`config.mk`:
```
export PLATFORM = asap7
export DESIGN_NAME = perf_counter_mmio_flat
export DESIGN_NICKNAME = d
export VERILOG_FILES = /design/src/rtl/perf_pkg.sv /design/src/rtl/perf_counter_mmio_if.sv /design/src/rtl/perf_event_counter.sv /design/src/rtl/perf_counter_mmio.sv /design/src/flat_wrapper.sv
export SDC_FILE = /design/constraint.sdc
export NUM_CORES = 1
export LEC_CHECK = 0
export ABC_AREA = 1
export BUFFER_PORTS_ARGS = -buffer_cell BUFx2_ASAP7_75t_R
export CAP_MARGIN = 20
export CORE_UTILIZATION = 50
export CORNER = TC
export DETAILED_ROUTE_END_ITERATION = 10
export GPL_TIMING_DRIVEN = 0
export HOLD_SLACK_MARGIN = 5.0
export PLACE_DENSITY = 0.71
export REMOVE_ABC_BUFFERS = 1
export SYNTH_ARGS = -nofsm -noshare
export SYNTH_HDL_FRONTEND = slang
export SYNTH_SLANG_ARGS = --single-unit
```
`constraint.sdc`:
```
# times in ps, capacitances in fF
create_clock -name clk -period 750 [get_ports clk]
set_clock_uncertainty 15 [all_clocks]
set_input_delay 75 -clock clk [delete_from_list [all_inputs] [get_ports clk]]
set_output_delay 75 -clock clk [all_outputs]
set_load 10 [all_outputs]
```
`src/rtl/perf_pkg.sv`:
```
// -----------------------------------------------------------------------------
// perf_pkg
// Shared types and address-map constants for the perf_counter_mmio block.
//   perf_state_t      : bus response FSM states (IDLE, RESP)
//   PERF_ADDR_STRIDE  : byte distance between consecutive counters
//   PERF_INDEX_LSB/MSB: bit range of the byte address that selects a counter
// -----------------------------------------------------------------------------
package perf_pkg;

    typedef enum logic {
        IDLE = 1'b0,
        RESP = 1'b1
    } perf_state_t;

    localparam int PERF_ADDR_STRIDE = 4;
    localparam int PERF_INDEX_LSB   = 2;
    localparam int PERF_INDEX_MSB   = 7;

endpackage

```
`src/rtl/perf_counter_mmio_if.sv`:
```
// -----------------------------------------------------------------------------
// perf_counter_mmio_if
// CPU data-memory bus as seen by the counter bank.
//   address : byte address of the access
//   read    : read request, held until resp
//   write   : write request, held until resp
//   wdata   : write data (contents do not matter to the counter bank)
//   rdata   : read data returned with resp
//   resp    : single-cycle response strobe
// modport master : requester side (CPU / arbiter)
// modport slave  : responder side (counter bank)
// -----------------------------------------------------------------------------
interface perf_counter_mmio_if;

    logic [31:0] address;
    logic        read;
    logic        write;
    logic [31:0] wdata;
    logic [31:0] rdata;
    logic        resp;

    modport master (
        output address,
        output read,
        output write,
        output wdata,
        input  rdata,
        input  resp
    );

    modport slave (
        input  address,
        input  read,
        input  write,
        input  wdata,
        output rdata,
        output resp
    );

endinterface

```
`src/rtl/perf_event_counter.sv`:
```
// -----------------------------------------------------------------------------
// perf_event_counter
// One event counter: counts rising edges of a level event strobe.
// Build option: define PERF_SATURATE_EN to make the counter stick at all-ones
// instead of wrapping to zero.
//   clk      : system clock, rising edge
//   reset_n  : synchronous active-low reset (clears counter and edge register)
//   event_in : level event strobe
//   clear    : clear request from a bus write; wins over a same-edge increment
//   count    : current counter value
// -----------------------------------------------------------------------------
module perf_event_counter #(
    parameter int WIDTH = 16
) (
    input  logic             clk,
    input  logic             reset_n,
    input  logic             event_in,
    input  logic             clear,
    output logic [WIDTH-1:0] count
);

    logic             prev_q;
    logic             prev_d;
    logic [WIDTH-1:0] count_q;
    logic [WIDTH-1:0] count_d;
    logic             rise;

    always_comb begin
        prev_d  = event_in;
        rise    = event_in & ~prev_q;
        count_d = count_q;
        // The edge register always tracks the input, even when a clear wins,
        // so an event already high at the clear edge is not counted again.
        if (clear) begin
            count_d = '0;
        end else if (rise) begin
`ifdef PERF_SATURATE_EN
            if (count_q != {WIDTH{1'b1}}) begin
                count_d = count_q + WIDTH'(1);
            end
`else
            count_d = count_q + WIDTH'(1);
`endif
        end
    end

    always_ff @(posedge clk) begin
        if (!reset_n) begin
            prev_q  <= 1'b0;
            count_q <= '0;
        end else begin
            prev_q  <= prev_d;
            count_q <= count_d;
        end
    end

    assign count = count_q;

endmodule

```
`src/rtl/perf_counter_mmio.sv`:
```
// -----------------------------------------------------------------------------
// perf_counter_mmio
// Memory-mapped bank of NUM_EVENTS edge-counting event counters on the CPU
// data-memory bus. A load from BASE_ADDR + 4*i returns counter i zero-extended
// to 32 bits; a store to the same address clears it (store data is ignored).
// Build option: PERF_SATURATE_EN (saturating instead of wrapping counters,
// implemented inside perf_event_counter).
//   clk     : system clock, rising edge
//   reset_n : synchronous active-low reset
//   events  : level event strobes, one per counter
//   mem     : bus slave port (address/read/write/wdata in, rdata/resp out)
// -----------------------------------------------------------------------------
module perf_counter_mmio
    import perf_pkg::*;
#(
    parameter int          NUM_EVENTS = 8,
    parameter int          WIDTH      = 16,
    parameter logic [31:0] BASE_ADDR  = 32'hFFFF_FF00
) (
    input  logic                  clk,
    input  logic                  reset_n,
    input  logic [NUM_EVENTS-1:0] events,
    perf_counter_mmio_if.slave    mem
);

    localparam int IDX_W = PERF_INDEX_MSB - PERF_INDEX_LSB + 1;

    logic [WIDTH-1:0]      counts [NUM_EVENTS];
    logic [NUM_EVENTS-1:0] clear;
    logic [IDX_W-1:0]      index;
    logic                  hit;
    logic [WIDTH-1:0]      sel_count;

    perf_state_t           state_q;
    perf_state_t           state_d;
    logic [31:0]           rdata_q;
    logic [31:0]           rdata_d;

    // Counter bank
    for (genvar g = 0; g < NUM_EVENTS; g++) begin : g_cnt
        perf_event_counter #(
            .WIDTH (WIDTH)
        ) u_cnt (
            .clk      (clk),
            .reset_n  (reset_n),
            .event_in (events[g]),
            .clear    (clear[g]),
            .count    (counts[g])
        );
    end

    // Address decode: page match, word aligned, and index inside the bank.
    // The index is widened by one bit so NUM_EVENTS = 64 still compares cleanly.
    assign index = mem.address[PERF_INDEX_MSB:PERF_INDEX_LSB];
    assign hit   = (mem.address[31:PERF_INDEX_MSB+1] == BASE_ADDR[31:PERF_INDEX_MSB+1])
                && (mem.address[PERF_INDEX_LSB-1:0] == '0)
                && ({1'b0, index} < (IDX_W+1)'(NUM_EVENTS));

    // Read mux over the pre-update counter values
    always_comb begin
        sel_count = '0;
        for (int i = 0; i < NUM_EVENTS; i++) begin
            if (index == IDX_W'(i)) begin
                sel_count = counts[i];
            end
        end
    end

    // Response FSM: accept in IDLE, respond for exactly one cycle in RESP.
    // Write takes precedence when read and write are both asserted.
    always_comb begin
        state_d = state_q;
        rdata_d = rdata_q;
        clear   = '0;
        case (state_q)
            IDLE: begin
                if (hit && (mem.read || mem.write)) begin
                    state_d = RESP;
                    if (mem.write) begin
                        clear = NUM_EVENTS'(1) << index;
                    end else begin
                        rdata_d              = '0;
                        rdata_d[WIDTH-1:0]   = sel_count;
                    end
                end
            end
            RESP: begin
                state_d = IDLE;
            end
            default: begin
                state_d = IDLE;
            end
        endcase
    end

    always_ff @(posedge clk) begin
        if (!reset_n) begin
            state_q <= IDLE;
            rdata_q <= '0;
        end else begin
            state_q <= state_d;
            rdata_q <= rdata_d;
        end
    end

    assign mem.resp  = (state_q == RESP);
    assign mem.rdata = rdata_q;

endmodule

```
`src/flat_wrapper.sv`:
```
// flat-port wrapper written by rule: the top's interface ports become plain ports
module perf_counter_mmio_flat import perf_pkg::*;
#(
    parameter int          NUM_EVENTS = 8,
    parameter int          WIDTH      = 16,
    parameter logic [31:0] BASE_ADDR  = 32'hFFFF_FF00
)
  (clk, reset_n, events, mem_address, mem_read, mem_write, mem_wdata, mem_rdata, mem_resp);
  perf_counter_mmio_if mem_i ();
  input  logic clk;
  input  logic reset_n;
  input  logic [NUM_EVENTS-1:0] events;
  input wire logic [$bits(mem_i.address)-1:0] mem_address;
  input wire logic [$bits(mem_i.read)-1:0] mem_read;
  input wire logic [$bits(mem_i.write)-1:0] mem_write;
  input wire logic [$bits(mem_i.wdata)-1:0] mem_wdata;
  output wire logic [$bits(mem_i.rdata)-1:0] mem_rdata;
  output wire logic [$bits(mem_i.resp)-1:0] mem_resp;
  assign mem_i.address = mem_address;
  assign mem_i.read = mem_read;
  assign mem_i.write = mem_write;
  assign mem_i.wdata = mem_wdata;
  assign mem_rdata = mem_i.rdata;
  assign mem_resp = mem_i.resp;
  perf_counter_mmio #(.NUM_EVENTS(NUM_EVENTS), .WIDTH(WIDTH), .BASE_ADDR(BASE_ADDR)) u_core (.clk(clk), .reset_n(reset_n), .events(events), .mem(mem_i));
endmodule
```
`asap7_excerpts/config.mk`:
```
# From asap7/config.mk (excerpt)
# A value set with ?= is a default, which the design's own settings replace.
export DONT_USE_CELLS          = *x1p*_ASAP7* *xp*_ASAP7*
export DONT_USE_CELLS          += SDF* ICG*
export IO_PLACER_H             ?= M4
export IO_PLACER_V             ?= M5
export MIN_ROUTING_LAYER       ?= M2
export MIN_CLK_ROUTING_LAYER   ?= M4
export MAX_ROUTING_LAYER       ?= M7
```
`asap7_excerpts/tech.lef`:
```
# From asap7/lef/asap7_tech_1x_201209.lef (excerpt)
LAYER M2
  TYPE ROUTING ;
  DIRECTION HORIZONTAL ;
  WIDTH 0.018 ;
  PITCH 0.045 0.036 ;
END M2
LAYER M3
  TYPE ROUTING ;
  DIRECTION VERTICAL ;
  PITCH 0.036 ;
  WIDTH 0.018 ;
END M3
LAYER M4
  TYPE ROUTING ;
  DIRECTION HORIZONTAL ;
  PITCH 0.048 ;
  WIDTH 0.024 ;
END M4
LAYER M5
  TYPE ROUTING ;
  DIRECTION VERTICAL ;
  PITCH 0.048 ;
  WIDTH 0.024 ;
END M5
LAYER M6
  TYPE ROUTING ;
  DIRECTION HORIZONTAL ;
  PITCH 0.064 ;
  WIDTH 0.032 ;
END M6
LAYER M7
  TYPE ROUTING ;
  DIRECTION VERTICAL ;
  PITCH 0.064 ;
  WIDTH 0.032 ;
  TYPE ROUTING ;
  DIRECTION VERTICAL ;
END M7
# From asap7/lef/asap7sc7p5t_28_R_1x_220121a.lef (excerpt)
SITE asap7sc7p5t
  CLASS CORE ;
  SIZE 0.054 BY 0.270 ;
END asap7sc7p5t
```
`asap7_excerpts/setRC.tcl`:
```
# From asap7/setRC.tcl (excerpt)
# kohm/um and fF/um, for estimates until the routed wires are extracted.
set_layer_rc -layer M2 -resistance 4.62311E-02 -capacitance 1.84542E-01
set_layer_rc -layer M3 -resistance 3.63251E-02 -capacitance 1.53955E-01
set_layer_rc -layer M4 -resistance 2.03083E-02 -capacitance 1.89434E-01
set_layer_rc -layer M5 -resistance 1.93005E-02 -capacitance 1.71593E-01
set_layer_rc -layer M6 -resistance 1.18619E-02 -capacitance 1.76146E-01
set_layer_rc -layer M7 -resistance 1.25311E-02 -capacitance 1.47030E-01
set_wire_rc -signal -resistance 3.23151E-02 -capacitance 1.73323E-01
set_wire_rc -clock -resistance 5.13971E-02 -capacitance 1.44549E-01
```
`asap7_excerpts/cells.lib`:
```
/* Parts of the Liberty data used for synthesis and timing (excerpt, values as in the source).
   Cells: for some kinds of gate, the type with the most total area after synthesis. It also covers
   part of the worst setup path after layout. Delay tables are given for some arcs of that path, cut
   to the rows and columns near its slews and loads. All files have the units and conditions of the
   first. Other cells, attributes and tables are omitted. */
/* asap7/lib/NLDM/asap7sc7p5t_AO_RVT_TT_nldm_211120.lib.gz */
library (asap7sc7p5t_AO_RVT_TT_nldm_211120) {
  delay_model : table_lookup;
  capacitive_load_unit (1,ff);
  leakage_power_unit : "1pW";
  time_unit : "1ps";
  voltage_unit : "1V";
  nom_temperature : 25;
  nom_voltage : 0.7;
  operating_conditions (PVT_0P7V_25C) {
    process : 1;
    temperature : 25;
    voltage : 0.7;
  }
  lu_table_template (delay_template_7x7_x1) {
    variable_1 : input_net_transition;
    variable_2 : total_output_net_capacitance;
  }
  cell (AO21x1_ASAP7_75t_R) {
    area : 0.08748;
    pin (Y) {
      direction : output;
      function : "(A1 * A2) + (B)";
      timing () {
        related_pin : "A1";
        timing_sense : positive_unate;
        timing_type : combinational;
        cell_rise (delay_template_7x7_x1) {
          index_1 ("80, 160");
          index_2 ("23.04, 46.08");
          values ( \
            "117.421, 208.067", \
            "123.786, 214.718" \
          );
        }
      }
    }
    pin (A1) {
      direction : input;
      capacitance : 0.556025;
    }
    pin (A2) {
      direction : input;
      capacitance : 0.57002;
    }
    pin (B) {
      direction : input;
      capacitance : 0.570737;
    }
  }
  cell (AOI21x1_ASAP7_75t_R) {
    area : 0.11664;
    leakage_power () {
      value : 126.959;
    }
    pin (Y) {
      direction : output;
      function : "(!A1 * !B) + (!A2 * !B)";
    }
    pin (A1) {
      direction : input;
      capacitance : 1.11252;
    }
    pin (A2) {
      direction : input;
      capacitance : 0.963289;
    }
    pin (B) {
      direction : input;
      capacitance : 1.13437;
    }
  }
}
/* asap7/lib/NLDM/asap7sc7p5t_INVBUF_RVT_TT_nldm_220122.lib.gz */
library (asap7sc7p5t_INVBUF_RVT_TT_nldm_211120) {
  lu_table_template (delay_template_7x7_x1) {
    variable_1 : input_net_transition;
    variable_2 : total_output_net_capacitance;
  }
  cell (BUFx2_ASAP7_75t_R) {
    area : 0.0729;
    pin (Y) {
      direction : output;
      function : "A";
      timing () {
        related_pin : "A";
        timing_sense : positive_unate;
        timing_type : combinational;
        cell_rise (delay_template_7x7_x1) {
          index_1 ("5, 10");
          index_2 ("23.04, 46.08");
          values ( \
            "60.9729, 106.576", \
            "62.7182, 108.327" \
          );
        }
      }
    }
    pin (A) {
      direction : input;
      capacitance : 0.534279;
    }
  }
}
/* asap7/lib/NLDM/asap7sc7p5t_SEQ_RVT_TT_nldm_220123.lib */
library (asap7sc7p5t_SEQ_RVT_TT_nldm_220123) {
  cell (DFFHQNx1_ASAP7_75t_R) {
    area : 0.2916;
    leakage_power () {
      value : 229.737;
    }
    pin (QN) {
      direction : output;
      function : "IQN";
    }
    pin (CLK) {
      direction : input;
      capacitance : 0.474736;
    }
    pin (D) {
      direction : input;
      capacitance : 0.558822;
    }
    ff (IQN,IQNN) {
      clocked_on : "CLK";
      next_state : "!D";
    }
  }
}
/* asap7/lib/NLDM/asap7sc7p5t_SIMPLE_RVT_TT_nldm_211120.lib.gz */
library (asap7sc7p5t_SIMPLE_RVT_TT_nldm_211120) {
  lu_table_template (delay_template_7x7_x1) {
    variable_1 : input_net_transition;
    variable_2 : total_output_net_capacitance;
  }
  cell (AND3x1_ASAP7_75t_R) {
    area : 0.08748;
    leakage_power () {
      value : 100.76;
    }
    pin (Y) {
      direction : output;
      function : "(A * B * C)";
      timing () {
        related_pin : "C";
        timing_sense : positive_unate;
        timing_type : combinational;
        cell_rise (delay_template_7x7_x1) {
          index_1 ("10, 20, 40");
          index_2 ("5.76, 11.52");
          values ( \
            "46.3021, 69.1707", \
            "48.0218, 70.8849", \
            "51.1692, 74.0579" \
          );
        }
      }
    }
    pin (A) {
      direction : input;
      capacitance : 0.589755;
    }
    pin (B) {
      direction : input;
      capacitance : 0.553015;
    }
    pin (C) {
      direction : input;
      capacitance : 0.55229;
    }
  }
  cell (AND5x1_ASAP7_75t_R) {
    area : 0.11664;
    pin (Y) {
      direction : output;
      function : "(A * B * C * D * E)";
      timing () {
        related_pin : "B";
        timing_sense : positive_unate;
        timing_type : combinational;
        cell_rise (delay_template_7x7_x1) {
          index_1 ("5, 10, 20, 40");
          index_2 ("5.76, 11.52");
          values ( \
            "57.1974, 80.7269", \
            "58.3083, 81.8358", \
            "60.5569, 84.0896", \
            "64.9931, 88.5397" \
          );
        }
      }
    }
    pin (A) {
      direction : input;
      capacitance : 0.515454;
    }
    pin (B) {
      direction : input;
      capacitance : 0.467662;
    }
    pin (C) {
      direction : input;
      capacitance : 0.466734;
    }
    pin (D) {
      direction : input;
      capacitance : 0.468173;
    }
    pin (E) {
      direction : input;
      capacitance : 0.505024;
    }
  }
  cell (NAND2x1_ASAP7_75t_R) {
    area : 0.08748;
    leakage_power () {
      value : 91.2355;
    }
    pin (Y) {
      direction : output;
      function : "(!A) + (!B)";
    }
    pin (A) {
      direction : input;
      capacitance : 0.990183;
    }
    pin (B) {
      direction : input;
      capacitance : 0.990331;
    }
  }
  cell (NOR2x1_ASAP7_75t_R) {
    area : 0.08748;
    leakage_power () {
      value : 82.0628;
    }
    pin (Y) {
      direction : output;
      function : "(!A * !B)";
    }
    pin (A) {
      direction : input;
      capacitance : 1.00136;
    }
    pin (B) {
      direction : input;
      capacitance : 1.01718;
    }
  }
  cell (NOR3x1_ASAP7_75t_R) {
    area : 0.16038;
    pin (Y) {
      direction : output;
      function : "(!A * !B * !C)";
      timing () {
        related_pin : "B";
        timing_sense : negative_unate;
        timing_type : combinational;
        cell_fall (delay_template_7x7_x1) {
          index_1 ("80, 160, 320");
          index_2 ("0.72, 1.44");
          values ( \
            "27.4374, 32.2377", \
            "37.5219, 43.7887", \
            "52.1213, 60.4333" \
          );
        }
      }
    }
    pin (A) {
      direction : input;
      capacitance : 1.31584;
    }
    pin (B) {
      direction : input;
      capacitance : 1.27821;
    }
    pin (C) {
      direction : input;
      capacitance : 1.2352;
    }
  }
  cell (OR2x2_ASAP7_75t_R) {
    area : 0.08748;
    pin (Y) {
      direction : output;
      function : "(A) + (B)";
      timing () {
        related_pin : "A";
        timing_sense : positive_unate;
        timing_type : combinational;
        cell_rise (delay_template_7x7_x1) {
          index_1 ("40, 80, 160, 320");
          index_2 ("1.44, 2.88");
          values ( \
            "29.8404, 33.2585", \
            "38.0545, 41.5903", \
            "49.3226, 53.1537", \
            "64.564, 68.8534" \
          );
        }
      }
    }
    pin (A) {
      direction : input;
      capacitance : 0.506717;
    }
    pin (B) {
      direction : input;
      capacitance : 0.520764;
    }
  }
}
```
Word-level counts from Yosys, hierarchy flattened. Index checks and enable logic that the tools add are counted. Widths: inputs -> output; s select.

Register bits after elaboration: 153. Input bits: 76.

Add/subtract/negate cells: 8. Magnitude comparators: 1. Eq/ne operators: 8. Shifts and indexed selects: 1. Mux-type cells: 13. Bitwise operators: 19. Reduce and logical (&&, ||, !) cells: 15.

Operator list (count): $add 16x1->16 const B (8); $mux 16 (8); $eq 24x24->1 const B (1); $eq 6x3->1 const B (4); $mux 8 (3); $reduce_or 2->1 (8); $eq 6x2->1 const B (2); $not 1->1 (11); $and 1x1->1 (8); $shl 1x6->8 const A (1); $eq 6x1->1 const B (1); $logic_not 6->1 (1); $lt 6x4->1 const B (1); $logic_and 1x1->1 (3); $reduce_and 3->1 (1); $logic_not 2->1 (1); $pmux 1 s2 (1); $logic_or 1x1->1 (1); $mux 1 (1).

Logic depth before layout (Yosys ltp).
Depth in word-level cells: 9. Mapped depth: 11. Depth with buffers taken out: 11.

Hierarchy. From an unflattened synthesis, not the netlist that was laid out.

Cell total of the unflattened synthesis: 1300. Area, all modules: 153.352 µm².

By module, submodules not included: perf_event_counter (instances 8, cells an instance 113, area an instance 14.041 µm²); perf_counter_mmio (instances 1, cells an instance 396, area an instance 41.028 µm²).

Least setup slack after synthesis. Ideal clock, no wire load.

Path type: input to register. Start: in events[4]. End: reg u_core.g_cnt[4].u_cnt.count_q[8]. Setup time: 20.2 ps. Arrival: 279.2 ps. Setup slack: 435.7 ps. Stages on the path: 10. Path buffers: 0. Path through: AND2x4 > NAND2x2 > NOR2x1 > NAND2x1 > NOR2x1 > NAND2x1 > NOR2x1 > AND2x2 > NAND2x1 > AND3x2.

Longest elaborated chain between the ends: 1.

RTL lines: from (decl) (RTL line flat_wrapper.sv:12) `input logic [NUM_EVENTS-1:0] events;`; $and 1x1->1 (RTL line perf_event_counter.sv:30) `rise = event_in & ~prev_q;`; to (signal assigned) (RTL line perf_event_counter.sv:53) `count_q <= count_d;`; to (decl) (RTL line perf_event_counter.sv:24) `logic [WIDTH-1:0] count_q;`.

No other way between the ends. A chain may end at the register's enable or synchronous reset.

Worst setup path after layout.
Start: in mem_write. End: reg u_core.g_cnt[5].u_cnt.count_q[10].

Longest elaborated chain between the ends: 5. Elaborated cells on any way between the ends: 6. Those cells by class: mux (3); reduce/logical (3).

RTL lines: from (decl) (RTL line flat_wrapper.sv:15) `input wire logic [$bits(mem_i.write)-1:0] mem_write;`; $logic_or 1x1->1 (RTL line perf_counter_mmio.sv:77) `if (hit && (mem.read || mem.write)) begin`; $logic_and 1x1->1 (RTL line perf_counter_mmio.sv:77); $mux 8 (*) (RTL line perf_counter_mmio.sv:77); $mux 8 (*) (RTL line perf_counter_mmio.sv:75) `case (state_q)`; $reduce_or 2->1 (no line) (*); to (signal assigned) (RTL line perf_event_counter.sv:53); to (decl) (RTL line perf_event_counter.sv:24).

Mark *: on every way between the ends. The rest lies on a longest branch, timed or not.

Use of the excerpt's cells after synthesis.
Cells by type: DFFHQNx1 (count 153, area 44.615 µm²); NAND2x1 (count 137, area 11.985 µm²); NOR2x1 (count 119, area 10.410 µm²); AOI21x1 (count 80, area 9.331 µm²); AND3x1 (count 101, area 8.835 µm²); NOR3x1 (count 19, area 3.047 µm²); BUFx2 (count 35, area 2.552 µm²); AO21x1 (count 20, area 1.750 µm²); AND5x1 (count 11, area 1.283 µm²); OR2x2 (count 2, area 0.175 µm²); other types (29) (count 500, area 46.627 µm²); total (count 1177, area 140.610 µm²).

Slew, load and delay along the final worst setup path. With extracted wires. A load is pins plus wire; the timer also models wire resistance, so a delay can differ from the table's value at that load.

Path type: input to register. Arrival at the input port: 75.0 ps.

Arc by arc: BUFx2 (arc A to Y, transitions rise to rise, wire delay to the input 0.0 ps, slew at the input 0.1 ps, fanout 26, load 28.87 fF, arc delay 63.9 ps); OR2x2 (arc A to Y, transitions rise to rise, wire delay to the input 2.6 ps, slew at the input 143.5 ps, fanout 2, load 1.31 fF, arc delay 46.6 ps); AND5x1 (arc B to Y, transitions rise to rise, wire delay to the input 0.2 ps, slew at the input 14.5 ps, fanout 1, load 0.67 fF, arc delay 38.5 ps); AND3x1 (arc C to Y, transitions rise to rise, wire delay to the input 0.1 ps, slew at the input 16.1 ps, fanout 8, load 11.07 fF, arc delay 66.0 ps); AO21x1 (arc A1 to Y, transitions rise to rise, wire delay to the input 4.8 ps, slew at the input 108.8 ps, fanout 16, load 25.97 fF, arc delay 126.9 ps); NOR3x1 (arc B to Y, transitions rise to fall, wire delay to the input 4.7 ps, slew at the input 246.9 ps, fanout 1, load 0.67 fF, arc delay 45.0 ps).

Arrival: 474.2 ps. Required time: 802.9 ps. Setup slack: 328.7 ps.

==> results_dict.tcl <==
set metrics [dict create \
    worstSetupEndpointType "register" \
    timing.setup.critical_path_class "input port to register" \
    critical-path-slowest-cell "AO21x1" \
    worstReg2RegStart "u_core.mem.resp$_SDFF_PP0_" \
    relSlewSlack_pct 22.6 \
    floorplan.die.width_um 18.8 \
    cts_max_path_buffers 2 \
    path_cells "BUFx2, OR2x2, AND5x1, AND3x1, AO21x1, NOR3x1" \
    timing_hold_violations_final 0 \
    final-setup-viol-count 0 \
    synth_commonest_cells "INVx1 (198), DFFHQNx1 (153), NAND2x1 (137)" \
    timing.final.max_slew_violations 0 \
    floorplan.die.height_um 18.8 \
    hold_slack_ps 10.9 \
    floorplan.initialDensity_pct 51.0 \
    synth_area_um2 141 \
    dr_total_vias 9546 \
    grt_pass1_wl_um 4330 \
    layout_min_cycle_time_ps 421 \
    antenna-diode-count 0 \
    design_area_um2 151 \
    port_buffers 60 \
    worst_r2r_endpoint "u_core.mem.rdata[13]$_SDFFE_PN0P_" \
    rrSetupSlack_ps 396 \
    leakage_nw 131 \
    core-area_um2 276 \
    worstHoldEndpoint "u_core.g_cnt[0].u_cnt.prev_q$_SDFF_PN0_" \
    fmaxAchievable_mhz 2370 \
    globalRoute.totalOverflow 0 \
    place.detailed.hpwl_um 2130 \
    insertion_delay_ps 88 \
    post_route_cells_drive_above_1_share_pct 17.6 \
    viasPerCell 7.04 \
    ys_async_sr_fraction_pct 0 \
    grt_use_m3_pct 19.5 \
    cts_max_level 4 \
    synth_largest_type_area_fraction_pct 31.7 \
    grt_usage_pct 9.71 \
    post_synthesis_sequential_element_count 153 \
    synth_top_area_cell "DFFHQNx1" \
    row_count 61 \
    clock_sinks 153 \
    fillerInstances 1455 \
    vdd_ir_drop_max_mv 1.58 \
    synthSimpleGateAreaFrac_pct 38.4 \
    synthesis.yosys.warnings 1 \
    synth.lib_cells_used.distinct 39 \
    finalCritPeriodShare_pct 56.2 \
    routedLengthm2_um 1110 \
    routed-wl-m4_um 235 \
    synth_most_common_cell "INVx1" \
    number_of_buffers_added_by_the_clock_tree_synthesis_step 17 \
    gp_congestion 0.600 \
    place_worst_setup_slack_ps 249 \
    dominant_combinational_cell_family_by_area_after_synthesis "simple AND/OR/NAND/NOR gates" \
    worst_path_required_time_ps 803 \
    vias_in_the_first_global_route 8699 \
    drt_first_pass_iters 4 \
    worst_pin_slew_ps 248 \
    setup_tns_ps 0 \
    synth_ff_type "DFFHQNx1" \
    routed_wire_length_per_instance_um 2.02 \
    postSynthAreaPerCell_um2 0.119 \
    synth_top_cells_by_area "DFFHQNx1 (32%), NAND2x1 (8.5%), NOR2x1 (7.4%)" \
    cts-root-buf "BUFx4" \
    synthToLayoutAreaGrowth_pct 7.21 \
    cp_data_arrival_time_ps 474 \
    critical_path_peak_fanout 26 \
    layout_setup_ws_ps 329 \
    timing.hold.worst.class "input port to register" \
    grt_setup_unrepaired "false" \
    syn-instance-count 1177 \
    hold-path-cell-count 3 \
    post_synth_xor_area_fraction_pct 2.51 \
    worstSetupStartpoint "mem_write" \
    finalNetCount 1297 \
    drv.max_cap_violation_count 0 \
    synth_compound_gate_area_share_pct 16.9 \
    placedInstanceArea_um2 144 \
    io_pins 109 \
    critPathMaxStageDelay_ps 127 \
    die_outline_area_um2 352 \
    wl_um 2740 \
    fraction_of_the_yosys_area_taken_by_sequential_cells_pct 31.7 \
    r2r.worst_path.cells 6 \
    power.density_mw_per_mm2 3670 \
    grt_start_max_net_pins 27 \
    tritoncts "built" \
    detailroute.wirelength.m3_um 1340 \
    path_clk_slew_ps 16 \
    drc 0 \
    hold_path.startpoint "events[0]" \
    critPathLaunchType "input port" \
    run_status "complete, no violations" \
    global_route.peak_usage_layer "M2" \
    ant_nets 0 \
    grt_util_m4_pct 2.26 \
    drt-initial-drc-count 144 \
    synth-adder-area-share_pct 0 \
    grt_util_m2_pct 23.6 \
]
-- layer usage --
| metal | up-vias | share of wire (%) |
|---|---|---|
| M7 | - | 0 |
| M6 | 0 | 0 |
| M5 | 0 | 1.9 |
| M4 | 58 | 8.6 |
| M3 | 444 | 49 |
| M2 | 5174 | 41 |
| M1 | 3870 | - |
-- cells by family (layout without fill, tap and decap cells) --
logic type | count (synthesis) | in the layout
buffers and inverters | 264 | 306
XOR/XNOR | 22 | 22
other | 1 | 16
AO/OA/AOI/OAI | 198 | 198
flip-flops | 153 | 153
AND/OR/NAND/NOR | 539 | 539
-- power breakdown --
group,internal [mW],switching (mW)
sequential,0.245,0.00262
combinational,0.0109,0.0274
clock,0.169,0.0990
total,0.425,0.129
-- stage by stage --
| stage | power (mW) | utilization, % | std cells |
|---|---|---|---|
| floorplan | 0.283 | - | 1134 |
| global placement | 0.293 | 52.2 | 1316 |
| detailed placement | 0.294 | 52.2 | 1316 |
| CTS | 0.556 | 54.7 | 1356 |
| global route | 0.565 | 54.7 | 1356 |
| finish | 0.554 | 54.7 | 1356 |
-- how the worst max path moves through the flow --
stage | endpoint | slack [ps] | cells after the start
2_1_floorplan | u_core.g_cnt[0].u_cnt.count[9]$_SDFFE_PP0P_ | 335 | 5
3_3_place_gp | u_core.g_cnt[5].u_cnt.count[10]$_SDFFE_PP0P_ | 247 | 6
3_5_place_dp | u_core.g_cnt[5].u_cnt.count[10]$_SDFFE_PP0P_ | 249 | 6
4_1_cts | u_core.g_cnt[5].u_cnt.count[10]$_SDFFE_PP0P_ | 329 | 6
5_1_grt | u_core.g_cnt[5].u_cnt.count[10]$_SDFFE_PP0P_ | 321 | 6
6_report | u_core.g_cnt[5].u_cnt.count[10]$_SDFFE_PP0P_ | 329 | 6
-- cell type report --
| type | instances | area [um^2] | share of cell area, % |
|---|---|---|---|
| Tap cell | 122 | 3.56 | 2.36 |
| Timing Repair Buffer | 68 | 4.96 | 3.29 |
| Clock inverter | 5 | 0.394 | 0.261 |
| Inverter | 206 | 9.19 | 6.09 |
| Clock buffer | 27 | 5.95 | 3.95 |
| Multi-Input combinational cell | 759 | 81.4 | 54.0 |
| Tie cell | 16 | 0.700 | 0.464 |
| Sequential cell | 153 | 44.6 | 29.6 |
-- worst max-delay path: cells and delay by family --
kind                   cells  cell delay [ps]
buffers and inverters      1               64
AND/OR/NAND/NOR            4              196
AO/OA/AOI/OAI              1              127
-- placed cells by master (no fill, tap or decap), drive strengths merged --
master and instances:
BUF 95, AND5 12, NOR2 136, NOR3 24
AND4 34, AO22 10, AOI211 5, AND2 43
OAI21 47, INV 211, OA21 4, AO21 20
AND3 106, NAND2 143, OR3 18, TIELO 16
DFFHQN 153, AOI22 26, OR5 1, OR4 7
NAND3 13, XOR2 22, OAI22 6, OR2 2
AOI21 80
-- timing repair --
action | CTS | global route
setup buffers | 0 | 0
hold buffers | 8 | 0
endpoints found under the hold margin | 8 | 0
resized for setup | 0 | 0
-- sequential cells by signal (all words and copies together), names as in the netlist --
name,cells
u_core.mem.resp,1
u_core.mem.rdata,16
u_core.g_cnt.u_cnt.prev_q,8
u_core.g_cnt.u_cnt.count,128
Power figures use the tool's default switching activity.
